**config.mk**
```make
export PLATFORM = ihp-sg13g2
export DESIGN_NAME = multicycle_main_control
export DESIGN_NICKNAME = d
export VERILOG_FILES = /design/src/rtl/multicycle_main_control.sv
export SDC_FILE = /design/constraint.sdc
export NUM_CORES = 1
export LEC_CHECK = 0
export CAP_MARGIN = 0
export CELL_PAD_IN_SITES_DETAIL_PLACEMENT = 1
export CELL_PAD_IN_SITES_GLOBAL_PLACEMENT = 1
export CORE_MARGIN = 20
export CORE_UTILIZATION = 35
export CTS_CLUSTER_DIAMETER = 150
export CTS_CLUSTER_SIZE = 4
export DETAILED_ROUTE_END_ITERATION = 10
export DONT_BUFFER_PORTS = 1
export PLACE_DENSITY_LB_ADDON = 0.1
export SYNTH_ARGS = -nofsm -noshare
export SYNTH_HDL_FRONTEND = slang
export SYNTH_SLANG_ARGS = --single-unit
```
**constraint.sdc**
```tcl
create_clock -name clk -period 1.6 [get_ports clk]
set_input_delay 0.4 -clock clk [delete_from_list [all_inputs] [get_ports clk]]
set_output_delay 0.4 -clock clk [all_outputs]
set_load 0.01 [all_outputs]
```
**src/rtl/multicycle_main_control.sv**
```systemverilog
// Main control FSM for the multi-cycle MIPS datapath.
// Steps each instruction through fetch, decode, execute, memory and writeback,
// stalls on the memory ready handshake and aborts a wait that runs too long.
// The addi path is compiled in only when MULTICYCLE_ADDI_EN is defined;
// without it, opcode 001000 is reported as illegal.
module multicycle_main_control #(
   parameter int TIMEOUT = 16
) (
   input  logic       clk,
   input  logic       rst_n,
   input  logic [5:0] opcode,
   input  logic       mem_ready,
   output logic       pc_write,
   output logic       pc_write_cond,
   output logic       i_or_d,
   output logic       mem_read,
   output logic       mem_write,
   output logic       ir_write,
   output logic       mem_to_reg,
   output logic       reg_dst,
   output logic       reg_write,
   output logic       alu_src_a,
   output logic [1:0] alu_src_b,
   output logic [1:0] alu_op,
   output logic [1:0] pc_source,
   output logic       illegal_op,
   output logic       mem_timeout,
   output logic [3:0] state_out
);

   typedef enum logic [3:0] {
      IDLE      = 4'd0,
      FETCH     = 4'd1,
      DECODE    = 4'd2,
      MEM_ADDR  = 4'd3,
      MEM_READ  = 4'd4,
      MEM_WB    = 4'd5,
      MEM_WRITE = 4'd6,
      EXECUTE   = 4'd7,
      R_WB      = 4'd8,
      BRANCH    = 4'd9,
      JUMP      = 4'd10,
      ADDI_EX   = 4'd11,
      ADDI_WB   = 4'd12
   } state_t;

   localparam logic [5:0] OP_RTYPE = 6'b000000;
   localparam logic [5:0] OP_LW    = 6'b100011;
   localparam logic [5:0] OP_SW    = 6'b101011;
   localparam logic [5:0] OP_BEQ   = 6'b000100;
   localparam logic [5:0] OP_J     = 6'b000010;
   localparam logic [5:0] OP_ADDI  = 6'b001000;

   // Counter must be able to hold TIMEOUT itself.
   localparam int CW = (TIMEOUT > 1) ? $clog2(TIMEOUT + 1) : 1;

   state_t         state;
   state_t         next_state;
   logic [CW-1:0]  wait_count;
   logic           waiting;
   logic           timed_out;

   // A memory state is stalled when mem_ready is low; an expired stall aborts.
   always_comb begin
      waiting   = ((state == FETCH) || (state == MEM_READ) || (state == MEM_WRITE)) && !mem_ready;
      timed_out = (TIMEOUT != 0) && waiting && (wait_count == CW'(TIMEOUT));
   end

   // State register; reset abandons any instruction in flight.
   always_ff @(posedge clk or negedge rst_n) begin
      if (!rst_n) begin
         state <= IDLE;
      end else begin
         state <= next_state;
      end
   end

   // Stall counter counts consecutive waiting cycles and restarts on every state change.
   always_ff @(posedge clk or negedge rst_n) begin
      if (!rst_n) begin
         wait_count <= '0;
      end else if (next_state != state) begin
         wait_count <= '0;
      end else if (waiting) begin
         wait_count <= wait_count + 1'b1;
      end
   end

   // Next-state and Moore control decode; only the fetch loads follow mem_ready directly.
   always_comb begin
      next_state    = state;
      pc_write      = 1'b0;
      pc_write_cond = 1'b0;
      i_or_d        = 1'b0;
      mem_read      = 1'b0;
      mem_write     = 1'b0;
      ir_write      = 1'b0;
      mem_to_reg    = 1'b0;
      reg_dst       = 1'b0;
      reg_write     = 1'b0;
      alu_src_a     = 1'b0;
      alu_src_b     = 2'b00;
      alu_op        = 2'b00;
      pc_source     = 2'b00;
      illegal_op    = 1'b0;
      mem_timeout   = timed_out;
      case (state)
         IDLE: begin
            next_state = FETCH;
         end
         FETCH: begin
            mem_read  = 1'b1;
            alu_src_b = 2'b01;
            ir_write  = mem_ready;
            pc_write  = mem_ready;
            if (mem_ready)      next_state = DECODE;
            else if (timed_out) next_state = IDLE;
         end
         DECODE: begin
            alu_src_b = 2'b11;
            case (opcode)
               OP_RTYPE:     next_state = EXECUTE;
               OP_LW, OP_SW: next_state = MEM_ADDR;
               OP_BEQ:       next_state = BRANCH;
               OP_J:         next_state = JUMP;
`ifdef MULTICYCLE_ADDI_EN
               OP_ADDI:      next_state = ADDI_EX;
`endif
               default: begin
                  next_state = FETCH;
                  illegal_op = 1'b1;
               end
            endcase
         end
         MEM_ADDR: begin
            alu_src_a = 1'b1;
            alu_src_b = 2'b10;
            if (opcode == OP_LW)      next_state = MEM_READ;
            else if (opcode == OP_SW) next_state = MEM_WRITE;
            else                      next_state = FETCH;
         end
         MEM_READ: begin
            mem_read = 1'b1;
            i_or_d   = 1'b1;
            if (mem_ready)      next_state = MEM_WB;
            else if (timed_out) next_state = IDLE;
         end
         MEM_WB: begin
            reg_write  = 1'b1;
            mem_to_reg = 1'b1;
            next_state = FETCH;
         end
         MEM_WRITE: begin
            mem_write = !timed_out;
            i_or_d    = 1'b1;
            if (mem_ready)      next_state = FETCH;
            else if (timed_out) next_state = IDLE;
         end
         EXECUTE: begin
            alu_src_a  = 1'b1;
            alu_op     = 2'b10;
            next_state = R_WB;
         end
         R_WB: begin
            reg_write  = 1'b1;
            reg_dst    = 1'b1;
            next_state = FETCH;
         end
         BRANCH: begin
            alu_src_a     = 1'b1;
            alu_op        = 2'b01;
            pc_write_cond = 1'b1;
            pc_source     = 2'b01;
            next_state    = FETCH;
         end
         JUMP: begin
            pc_write   = 1'b1;
            pc_source  = 2'b10;
            next_state = FETCH;
         end
`ifdef MULTICYCLE_ADDI_EN
         ADDI_EX: begin
            alu_src_a  = 1'b1;
            alu_src_b  = 2'b10;
            next_state = ADDI_WB;
         end
         ADDI_WB: begin
            reg_write  = 1'b1;
            next_state = FETCH;
         end
`endif
         default: begin
            next_state = IDLE;
         end
      endcase
   end

   assign state_out = state;

endmodule

```
==> metrics.md, run 1 <==
| Metric | Value |
|---|---|
| Post-CTS setup-driven buffer insertion count | 0 |
| Synth area leader | dfrbpq_1 |
| Clock Sinks | 9 |
| Core outline area | 3920 um^2 |
| Length of the first detailed-routing pass in iterations | 4 |
| Post-route ant nets | 0 |
| Launching instance or port of the critical path | wait_count[0] |
| Storage element area | 441 um^2 |
| Overall die width | 105 um |
| Area growth, synth to finish | 2.32% |
| H-tree levels | 1 |
| Detailed-route vias per instance | 6.85 |
| Die outline height | 105 um |
| Final weighted congestion of routability-driven global placement | 0.511 |
| Area used by multi-input combinational logic | 936 um^2 |
| Total number of nets in the final design | 126 |
| Number of buffers created by CTS | 3 |
| Leading cell types by count after synthesis | 10 x nor2_1, 9 x dfrbpq_1, 9 x nand2_1 |
| Endpoint required time on the critical path | 1.20 ns |
| Number of setup violations in the final report | 0 |
| Endpoint of the lowest-slack register-to-register path | wait_count[3] |
| Die area | 11100 um^2 |
| Hpwl dp | 3070 um |
| RSZ-0062 raised after global routing | no |
| Slew HR | 84.6% |
| Register bit count reported by yosys | 9 |
| Max-cap check violation count | 0 |
| Total global-route track usage | 4.63% |
| Clock tree from TritonCTS | done |
| Routed WL per cell | 31.2 um |
| Post-route clock period utilization | 94.5% |
| Tap Count | 0 |
| R2R Setup Slk | 0.13 ns |
| Most common cell in the synthesized netlist | nor2_1 |
| # resized after CTS | 0 |
| Share of final-layout standard cells stronger than drive strength 1 | 9.48% |
| Combined area of all synthesized cells | 1480 um^2 |
| Kind of start point of the critical path | flop |
| Data arrival, critical path | 1.11 ns |
| Antenna violations before repair | 0 |
| Via count of the first global-routing pass | 858 |
| CTS Root Buffer Type | buf_2 |
| DRC violations left | 0 |
| Starting utilization of the core area | 37.9% |
| Post-synthesis cell count | 108 |
| Syn_area_per_cell | 13.7 um^2 |
| Number of warnings reported in the yosys synthesis log | 1 |
| Number of distinct library cells after synthesis | 30 |
| Worst r2r src | state_out[1] |
| Fillers | 292 |
| Post-synth top area share | 29.7% |
| Port Buffer Count | 0 |
| Crit path max fanout | 6 |
| Total design power | 0.849 mW |
| Worst reg-to-reg path cell count | 6 |
| Clock Path Buffers | 2 |
| Boundary pin count | 31 |
| Top post-synthesis cells by area | dfrbpq_1 30%, a221oi_1 7.8%, nor2_1 4.9% |
| Iteration-0 DRC Markers | 17 |
| Final Hold Fails | 0 |
| Post-synthesis sequential area ratio | 29.7% |
| Aggregate routed wire length | 3620 um |
| Overflow left after global routing | 0 |
| Kind of critical path | reg -> out |
| Number of max-fanout violations in the final report | 0 |
| Worst setup endpoint | mem_timeout |
| Number of placement rows | 16 |
| Type of element capturing the critical path | output port |
| LEAKAGE | 144 nW |
| Post-layout min period | 1.51 ns |
| Fmax | 0.661 GHz |
| Clock transition at the registers of the reported paths | 0.06 ns |
| Post-Synthesis Net Count | 117 |
| WHS | 0.336 ns |
| Count of hold buffers inserted by post-cts repair | 0 |
| Worst voltage drop across the vdd grid | 6.13 mV |
| Result of the run | finished clean |
| Worst setup skew after layout | 0.00122 ns |
| Worst-Margin Slew | 0.387 ns |
| Pwr/cell area | 559 nW/um^2 |
| Clock latency at the later pin of the worst-skew pair | 0.16 ns |
| Fin. max-slew vios | 0 |
| Via count | 795 |
| Diodes inserted | 0 |
| Final TNS setup | 0 ns |
| Main flop type after synthesis | dfrbpq_1 |
| First-pass GRT wire length | 5650 um |
| Pin count of the biggest net entering global routing | 10 |
| Worst min-delay path class | in -> async |
## power by group
part	switching [mW]	internal, mW
clock	0.0494	0.0391
combinational	0.208	0.147
sequential	0.0459	0.360
## cells by family (layout without fill, tap and decap cells)
| logic type | after synthesis | after routing | share of synthesized area [%] |
|---|---|---|---|
| AO/OA/AOI/OAI | 17 | 17 | 13.9 |
| XOR/XNOR | 6 | 6 | 5.87 |
| buffers and inverters | 12 | 20 | 8.44 |
| flip-flops | 9 | 9 | 29.7 |
| multiplexers | 1 | 1 | 1.22 |
| AND/OR/NAND/NOR | 63 | 63 | 40.8 |
## registers in the layout (all words and copies together), names as in the netlist
| name | count |
|---|---|
| wait_count | 5 |
| state_out | 4 |
## worst min-delay path by stage
stage	endpoint	from	depth (start not counted)
2_1_floorplan	wait_count[0]	wait_count[0]	2
3_3_place_gp	wait_count[1]	wait_count[1]	3
3_5_place_dp	wait_count[4]	wait_count[4]	3
4_1_cts	state_out[1]	rst_n	0
5_1_grt	state_out[2]	rst_n	0
6_report	wait_count[2]	rst_n	0
## cell usage in the layout (no fill, tap or decap)
cell type  count
or3_2          1
or3_1          1
nand2_2        2
or2_1          2
inv_1          7
o21ai_1        3
nor3_2         1
or4_1          5
nand3_1        3
buf_1          8
nor4_1         3
xnor2_1        2
a22oi_1        1
nor2_1        10
a221oi_1       8
and4_1         1
nand2_1        9
xor2_1         4
a21o_1         2
dfrbpq_1       9
buf_2          5
nand2b_1       4
and3_1         1
a21oi_1        3
and2_1         5
nor3_1         2
nand4_1        4
nor2b_1        6
nand3b_1       1
mux2_1         1
nor2_2         1
nor4_2         1
## worst max-delay path, cell delays in order (launching register included)
cell      delay (ns)
dfrbpq_1        0.25
nor4_2          0.21
nand2_1         0.11
nor4_1          0.23
buf_1           0.15
## final cells by class
| class | count | share of cell area [%] |
|---|---|---|
| inverters | 6 | 2.15 |
| clock inverters | 1 | 0.358 |
| repair buffers | 10 | 5.02 |
| multi-input cells | 87 | 61.6 |
| flip-flops and latches | 9 | 29.0 |
| clock buffers | 3 | 1.79 |
## per-layer routing
metal / part of all wire, % / vias up / wire [um] / global-route usage (%)
Metal3: 47 / 5 / 1680 / 6.97
Metal2: 53 / 380 / 1900 / 12.3
Metal4: 0.91 / 0 / 33 / 0
Metal5: 0 / - / 0 / 0
Metal1: - / 410 / - / -
## through the flow
step           cell area (um^2)  instances  util, %  setup WS, ns
6_report                   1520        116     38.8        0.0881
5_1_grt                    1520        116     38.8       0.00788
4_1_cts                    1500        116     38.2        0.0460
3_5_place_dp               1470        112     37.4        0.0949
3_3_place_gp               1470        112     37.4         0.174
2_1_floorplan              1480        108        -         0.281
Power figures use the tool's default switching activity.
==> run 2, diff against run 1 <==
Settings changed: CORE_AREA set to 20 20 83 86, CORE_MARGIN 20 to unset, CORE_UTILIZATION 35 to unset, DIE_AREA set to 0 0 103 106, PLACE_DENSITY set to 0.64, PLACE_DENSITY_LB_ADDON 0.1 to unset.
==> run 2 against run 1 <==
Compared with the run above:
- register-to-register slack improved by 0.05 ns
- non-clock buffer count decreased by 2
- total power is 1.8% lower
- combinational power is 1% lower
- flip-flop and latch count unchanged
- clock skew rose by 0.0019 ns
==> metrics.md, run 2 (synthesized netlist as in run 1, its figures left out) <==
| Metric | Value |
|---|---|
| Worst r2r src | state_out[3] (was state_out[1]) |
| Finished layout cell area | 1500 um^2 (was 1520 um^2) |
| Largest reg by FF count | wait_count (unchanged) |
| Starting utilization of the core area | 39.3% (was 37.9%) |
| LEAKAGE | 134 nW (was 144 nW) |
| Number of placement rows | 16 (unchanged) |
| H-tree levels | 1 (unchanged) |
| Iteration-0 DRC Markers | 68 (was 17) |
| Worst voltage drop across the vdd grid | 7.39 mV (was 6.13 mV) |
| Slew HR | 85.0% (was 84.6%) |
| Overall die width | 103 um (was 105 um) |
| Pin count of the biggest net entering global routing | 10 (unchanged) |
| Number of max-fanout violations in the final report | 0 (unchanged) |
| Worst-Margin Slew | 0.376 ns (was 0.387 ns) |
| Hpwl dp | 2920 um (was 3070 um) |
| Number of buffers created by CTS | 3 (unchanged) |
| Cell breakdown of the critical path | nor4_2, nand2_1, nor4_1, buf_1 (unchanged) |
| DRC violations left | 0 (unchanged) |
| Kind of critical path | reg -> out (unchanged) |
| Endpoint required time on the critical path | 1.20 ns (about the same) |
| Antenna violations before repair | 0 (unchanged) |
| CTS Root Buffer Type | buf_2 (unchanged) |
| Overflow left after global routing | 0 (unchanged) |
| Worst stage delay on the critical path | 0.25 ns (about the same) |
| Length of the first detailed-routing pass in iterations | 4 (unchanged) |
| Fin. max-slew vios | 0 (unchanged) |
| Final weighted congestion of routability-driven global placement | 0.510 (was 0.511) |
| Die outline height | 106 um (was 105 um) |
| Most common cell after layout, fill and taps aside | nor2_1 (unchanged) |
| Share of final-layout standard cells stronger than drive strength 1 | 8.77% (was 9.48%) |
| Clock transition at the registers of the reported paths | 0.05 ns (was 0.06 ns) |
| Worst reg-to-reg path cell count | 5 (was 6) |
| Endpoint of the lowest-slack register-to-register path | wait_count[1] (was wait_count[3]) |
| Kind of cell adding the most delay to the critical path | simple AND/OR/NAND/NOR gates (unchanged) |
| Cell area after placement | 1450 um^2 (was 1470 um^2) |
| Clock Sinks | 9 (unchanged) |
| Max FFs per register | 5 (unchanged) |
| First-pass GRT wire length | 5490 um (was 5650 um) |
| Area growth, synth to finish | 1.10% (was 2.32%) |
| R2R Setup Slk | 0.18 ns (was 0.13 ns) |
| Worst-path cell with the longest stage delay | nor4_1 (was dfrbpq_1) |
| Post-layout min period | 1.52 ns (was 1.51 ns) |
| Worst path bufs/invs | 1 (unchanged) |
| Number of setup violations in the final report | 0 (unchanged) |
| Kind of start point of the critical path | flop (unchanged) |
| CP Depth | 4 (unchanged) |
| Fmax | 0.659 GHz (was 0.661 GHz) |
| Max-cap check violation count | 0 (unchanged) |
| Die area | 10900 um^2 (was 11100 um^2) |
| Count of hold buffers inserted by post-cts repair | 0 (unchanged) |
| Clock latency at the later pin of the worst-skew pair | 0.15 ns (was 0.16 ns) |
| Final core utilization | 39.8% (was 38.8%) |
| Routed WL per cell | 29.7 um (was 31.2 um) |
| Total global-route track usage | 4.54% (was 4.63%) |
| Post-route ant nets | 0 (unchanged) |
| Diodes inserted | 0 (unchanged) |
| Commonest cells after routing, fill and taps aside | 10 x nor2_1, 9 x dfrbpq_1, 8 x nand2_1, 8 x a221oi_1, 8 x buf_1 (was 10 x nor2_1, 9 x nand2_1, 9 x dfrbpq_1) |
| Post-CTS setup-driven buffer insertion count | 0 (unchanged) |
| Via count | 780 (was 795) |
| RSZ-0062 raised after global routing | no (unchanged) |
| Post-route clock period utilization | 94.9% (was 94.5%) |
| Worst min-delay path class | in -> async (unchanged) |
| Final TNS setup | 0 ns (unchanged) |
| Via count of the first global-routing pass | 813 (was 858) |
| Data arrival, critical path | 1.12 ns (was 1.11 ns) |
| Port Buffer Count | 0 (unchanged) |
| Result of the run | finished clean (unchanged) |
| Type of element capturing the critical path | output port (unchanged) |
| Tap Count | 0 (unchanged) |
| Setup slack at placement | 0.116 ns (was 0.0949 ns) |
| Fillers | 288 (was 292) |
| Total number of nets in the final design | 124 (was 126) |
| Worst setup skew after layout | 0.00316 ns (was 0.00122 ns) |
| Final setup margin | 0.0814 ns (was 0.0881 ns) |
| Clock tree from TritonCTS | done (unchanged) |
| Core outline area | 3770 um^2 (was 3920 um^2) |
| Aggregate routed wire length | 3390 um (was 3620 um) |
| Pwr/cell area | 556 nW/um^2 (was 559 nW/um^2) |
| Final Hold Fails | 0 (unchanged) |
| Clock Path Buffers | 2 (unchanged) |
| Boundary pin count | 31 (unchanged) |
| Crit path max fanout | 6 (unchanged) |
| Detailed-route vias per instance | 6.84 (was 6.85) |
run 2: cell types whose count changed in the layout (fill, tap and decap cells not counted), sizes merged:
cell,delta
buf,-2
run 2: per-layer routing:
layer   GRT usage, %  vias to the layer above  routed length (um)
Metal1             -                      407                   -
Metal2          12.2                      363                1800
Metal3          6.78                       10                1540
Metal4             0                        0                  55
Metal5             0                        -                   0
run 2: timing repair:
| action | 4_1_cts | 5_1_grt |
|---|---|---|
| setup endpoints to repair | 0 | 4 |
| hold endpoints to repair | 0 | 0 |
| resized for setup | 0 | 3 |
run 2: through the flow:
step	power, mW	hold WS (ns)	std cells
after floorplan	0.706	0.381	108
after global placement	0.750	0.428	110
after detailed placement	0.753	0.422	110
after CTS	0.832	0.346	114
after global routing	0.897	0.335	114
final	0.834	0.342	114
run 2: power by group:
part           internal [mW]  switching [mW]
registers              0.361          0.0405
logic                  0.147           0.204
clock network         0.0389          0.0425
run 2: worst max-delay path by stage:
stage	slack, ns	startpoint	to
2_1_floorplan	0.28	opcode[1]	wait_count[0]
3_3_place_gp	0.16	opcode[4]	wait_count[0]
3_5_place_dp	0.12	opcode[4]	wait_count[1]
4_1_cts	0.01	wait_count[0]	mem_timeout
5_1_grt	0.01	state_out[3]	wait_count[1]
6_report	0.08	wait_count[0]	mem_timeout
run 2: final cells by class:
| cell class | instances | area (um^2) | share of cell area (%) |
|---|---|---|---|
| clock buffer | 3 | 27.2 | 1.81 |
| clock inverter | 1 | 5.44 | 0.363 |
| inverter | 6 | 32.7 | 2.18 |
| multi-input combinational | 87 | 936 | 62.4 |
| sequential | 9 | 441 | 29.4 |
| timing repair buffer | 8 | 58.1 | 3.87 |
==> run 3, diff against run 2 <==
Settings changed: CORE_AREA 20 20 83 86 to 18 18 81 84, DIE_AREA 0 0 103 106 to 0 0 99 102, SETUP_SLACK_MARGIN set to 0.2.
Clock period 1.6 ns to 1.75 ns, I/O delays scaled along.
==> run 3 against run 2 <==
Compared with the run above:
- routed wire length increased by 3.1%
- global-route usage rose by 0.32 points
- clock-buffer cell count is the same
- non-clock buffer count up 1
- design area increased by 2.8%
- utilization decreased by 1.3 points
- sequential share of layout area is 0.80 points lower
- critical path type unchanged
- critical endpoint unchanged
- highest routed layer unchanged
==> metrics.md, run 3 (synthesized netlist as in run 1, its figures left out) <==
| Metric | Value |
|---|---|
| Result of the run | finished clean (unchanged) |
| Pwr/cell area | 516 nW/um^2 (was 556 nW/um^2) |
| Routed Metal2 length | 1910 um (was 1800 um) |
| Total global-route track usage | 4.86% (was 4.54%) |
| Count of hold buffers inserted by post-cts repair | 0 (unchanged) |
| Worst voltage drop across the vdd grid | 3.03 mV (was 7.39 mV) |
| Routed WL per cell | 30.4 um (was 29.7 um) |
| Slew HR | 84.0% (was 85.0%) |
| Die outline height | 102 um (was 106 um) |
| Internal power of the cells | 0.512 mW (was 0.547 mW) |
| Worst setup skew after layout | 0.000833 ns (was 0.00316 ns) |
| Clock group share of total power | 10.0% (was 9.8%) |
| Overflow left after global routing | 0 (unchanged) |
| Antenna violations before repair | 0 (unchanged) |
| Clock Sinks | 9 (unchanged) |
| LEAKAGE | 148 nW (was 134 nW) |
| Via count of the first global-routing pass | 843 (was 813) |
| Overall die width | 99 um (was 103 um) |
| First-pass GRT wire length | 5440 um (was 5490 um) |
| Data arrival, critical path | 1.04 ns (was 1.12 ns) |
| DRC violations left | 0 (unchanged) |
| Post-route ant nets | 0 (unchanged) |
| Endpoint required time on the critical path | 1.31 ns (was 1.20 ns) |
| Detailed-route vias per instance | 7.07 (was 6.84) |
| Pin count of the biggest net entering global routing | 10 (unchanged) |
| Kind of start point of the critical path | flop (unchanged) |
| Number of buffers created by CTS | 3 (unchanged) |
| Number of placement rows | 17 (was 16) |
| Metal4 routed WL | 67 um (was 55 um) |
| Clock latency at the later pin of the worst-skew pair | 0.16 ns (was 0.15 ns) |
| Final Hold Fails | 0 (unchanged) |
| Aggregate routed wire length | 3500 um (was 3390 um) |
| Post-layout min period | 1.48 ns |
| Number of setup violations in the final report | 0 (unchanged) |
| Final core utilization | 38.5% (was 39.8%) |
| Clock tree from TritonCTS | done (unchanged) |
| Final TNS setup | 0 ns (unchanged) |
| RSZ-0062 raised after global routing | yes (was no) |
| Total number of nets in the final design | 125 (was 124) |
| Number of max-fanout violations in the final report | 0 (unchanged) |
| Fmax | 0.678 GHz |
| Top Layer Used | Metal4 (unchanged) |
| Tap Count | 0 (unchanged) |
| Length of the first detailed-routing pass in iterations | 4 (unchanged) |
| Length of routed Metal3 wiring | 1520 um (was 1540 um) |
| Largest reg by FF count | wait_count (unchanged) |
| Starting utilization of the core area | 37.0% (was 39.3%) |
| CTS Root Buffer Type | buf_2 (unchanged) |
| Share of power burned in registers | 45.9% (was 48.1%) |
| Commonest cells after routing, fill and taps aside | 9 x dfrbpq_1, 8 x nor2_1, 8 x a221oi_1, 8 x buf_1 (was 10 x nor2_1, 9 x dfrbpq_1, 8 x nand2_1, 8 x a221oi_1, 8 x buf_1) |
| Post-route clock period utilization | 84.3% |
| Kind of critical path | reg -> out (unchanged) |
| Port Buffer Count | 0 (unchanged) |
| Max-cap check violation count | 0 (unchanged) |
| Crit path max fanout | 5 (was 6) |
| Final weighted congestion of routability-driven global placement | 0.558 (was 0.510) |
| Clock transition at the registers of the reported paths | 0.05 ns (about the same) |
| Worst min-delay path class | in -> async (unchanged) |
| Fin. max-slew vios | 0 (unchanged) |
| Die area | 10100 um^2 (was 10900 um^2) |
| Proportion of total power due to net switching | 35.7% (was 34.4%) |
| Max FFs per register | 5 (unchanged) |
| Via count | 813 (was 780) |
| Core outline area | 4010 um^2 (was 3770 um^2) |
| Worst-Margin Slew | 0.400 ns (was 0.376 ns) |
| Share of final-layout standard cells stronger than drive strength 1 | 14.8% (was 8.77%) |
| Type of element capturing the critical path | output port (unchanged) |
| Clock Path Buffers | 2 (unchanged) |
| H-tree levels | 1 (unchanged) |
| Diodes inserted | 0 (unchanged) |
| Most common cell after layout, fill and taps aside | dfrbpq_1 (was nor2_1) |
| Switch Pwr | 0.284 mW (was 0.287 mW) |
| Iteration-0 DRC Markers | 39 (was 68) |
| Area growth, synth to finish | 3.91% (was 1.10%) |
| Boundary pin count | 31 (unchanged) |
| Hpwl dp | 2900 um (was 2920 um) |
| Comb power frac | 44.1% (was 42.1%) |
[run 3: cell count changes in the layout (fill, tap and decap cells not counted), sizes merged]
cell  delta
buf      +1
[run 3: path summary, 6_finish.rpt]
check | startpoint | end | slack, ns | cells past startpoint
worst min-delay path | rst_n | wait_count[4] | 0.37 | 0
worst max register to register | state_out[2] | wait_count[1] | 0.32 | 5
min in group clk | mem_ready | state_out[1] | 0.41 | 2
max in group asynchronous | rst_n | wait_count[2] | 1.36 | 0
worst min register to register | wait_count[4] | wait_count[4] | 0.44 | 3
worst max-delay path | wait_count[1] | mem_timeout | 0.27 | 4
[run 3: cell type report]
class                      count  area (um^2)
inverter                       6         32.7
clock buffer                   3         27.2
fill                         299         2470
multi-input combinational     87          969
clock inverter                 1         5.44
timing repair buffer           9         67.1
sequential                     9          441
[run 3: metal layers]
| metal | vias to the layer above | global-route usage, % |
|---|---|---|
| Metal3 | 16 | 7.51 |
| Metal4 | 0 | 0 |
| Metal1 | 413 | - |
| Metal5 | - | 0 |
| Metal2 | 384 | 12.4 |
[run 3: what timing repair did]
action	CTS	global route
setup buffers	0	2
endpoints found under the setup margin	2	15
pin swaps	0	2
gates cloned	0	0
resized for setup	1	8
[run 3: power groups by stage]
stage | Sequential (mW) | Combinational (mW) | Clock (mW)
after floorplan | 0.360 | 0.286 | 0
after global placement | 0.370 | 0.315 | 0
after detailed placement | 0.369 | 0.324 | 0
after CTS | 0.366 | 0.329 | 0.0810
after global routing | 0.372 | 0.392 | 0.0878
final | 0.366 | 0.351 | 0.0796
[run 3: metrics by stage]
step                power, mW  setup slack, ns  area [um^2]  hold WS (ns)  std cells
floorplan               0.645            0.394         1480         0.381        108
finish                  0.796            0.275         1540         0.373        115
detailed placement      0.692            0.230         1440         0.425        109
CTS                     0.775            0.204         1490         0.371        113
global route            0.853            0.181         1540         0.360        115
global placement        0.685            0.268         1440         0.431        109
[run 3: worst max-delay path: stages, from the launching register on]
cell and delay (ns):
dfrbpq_1 0.23, nor4_2 0.19, nand2_1 0.13, nor4_2 0.19, buf_1 0.14
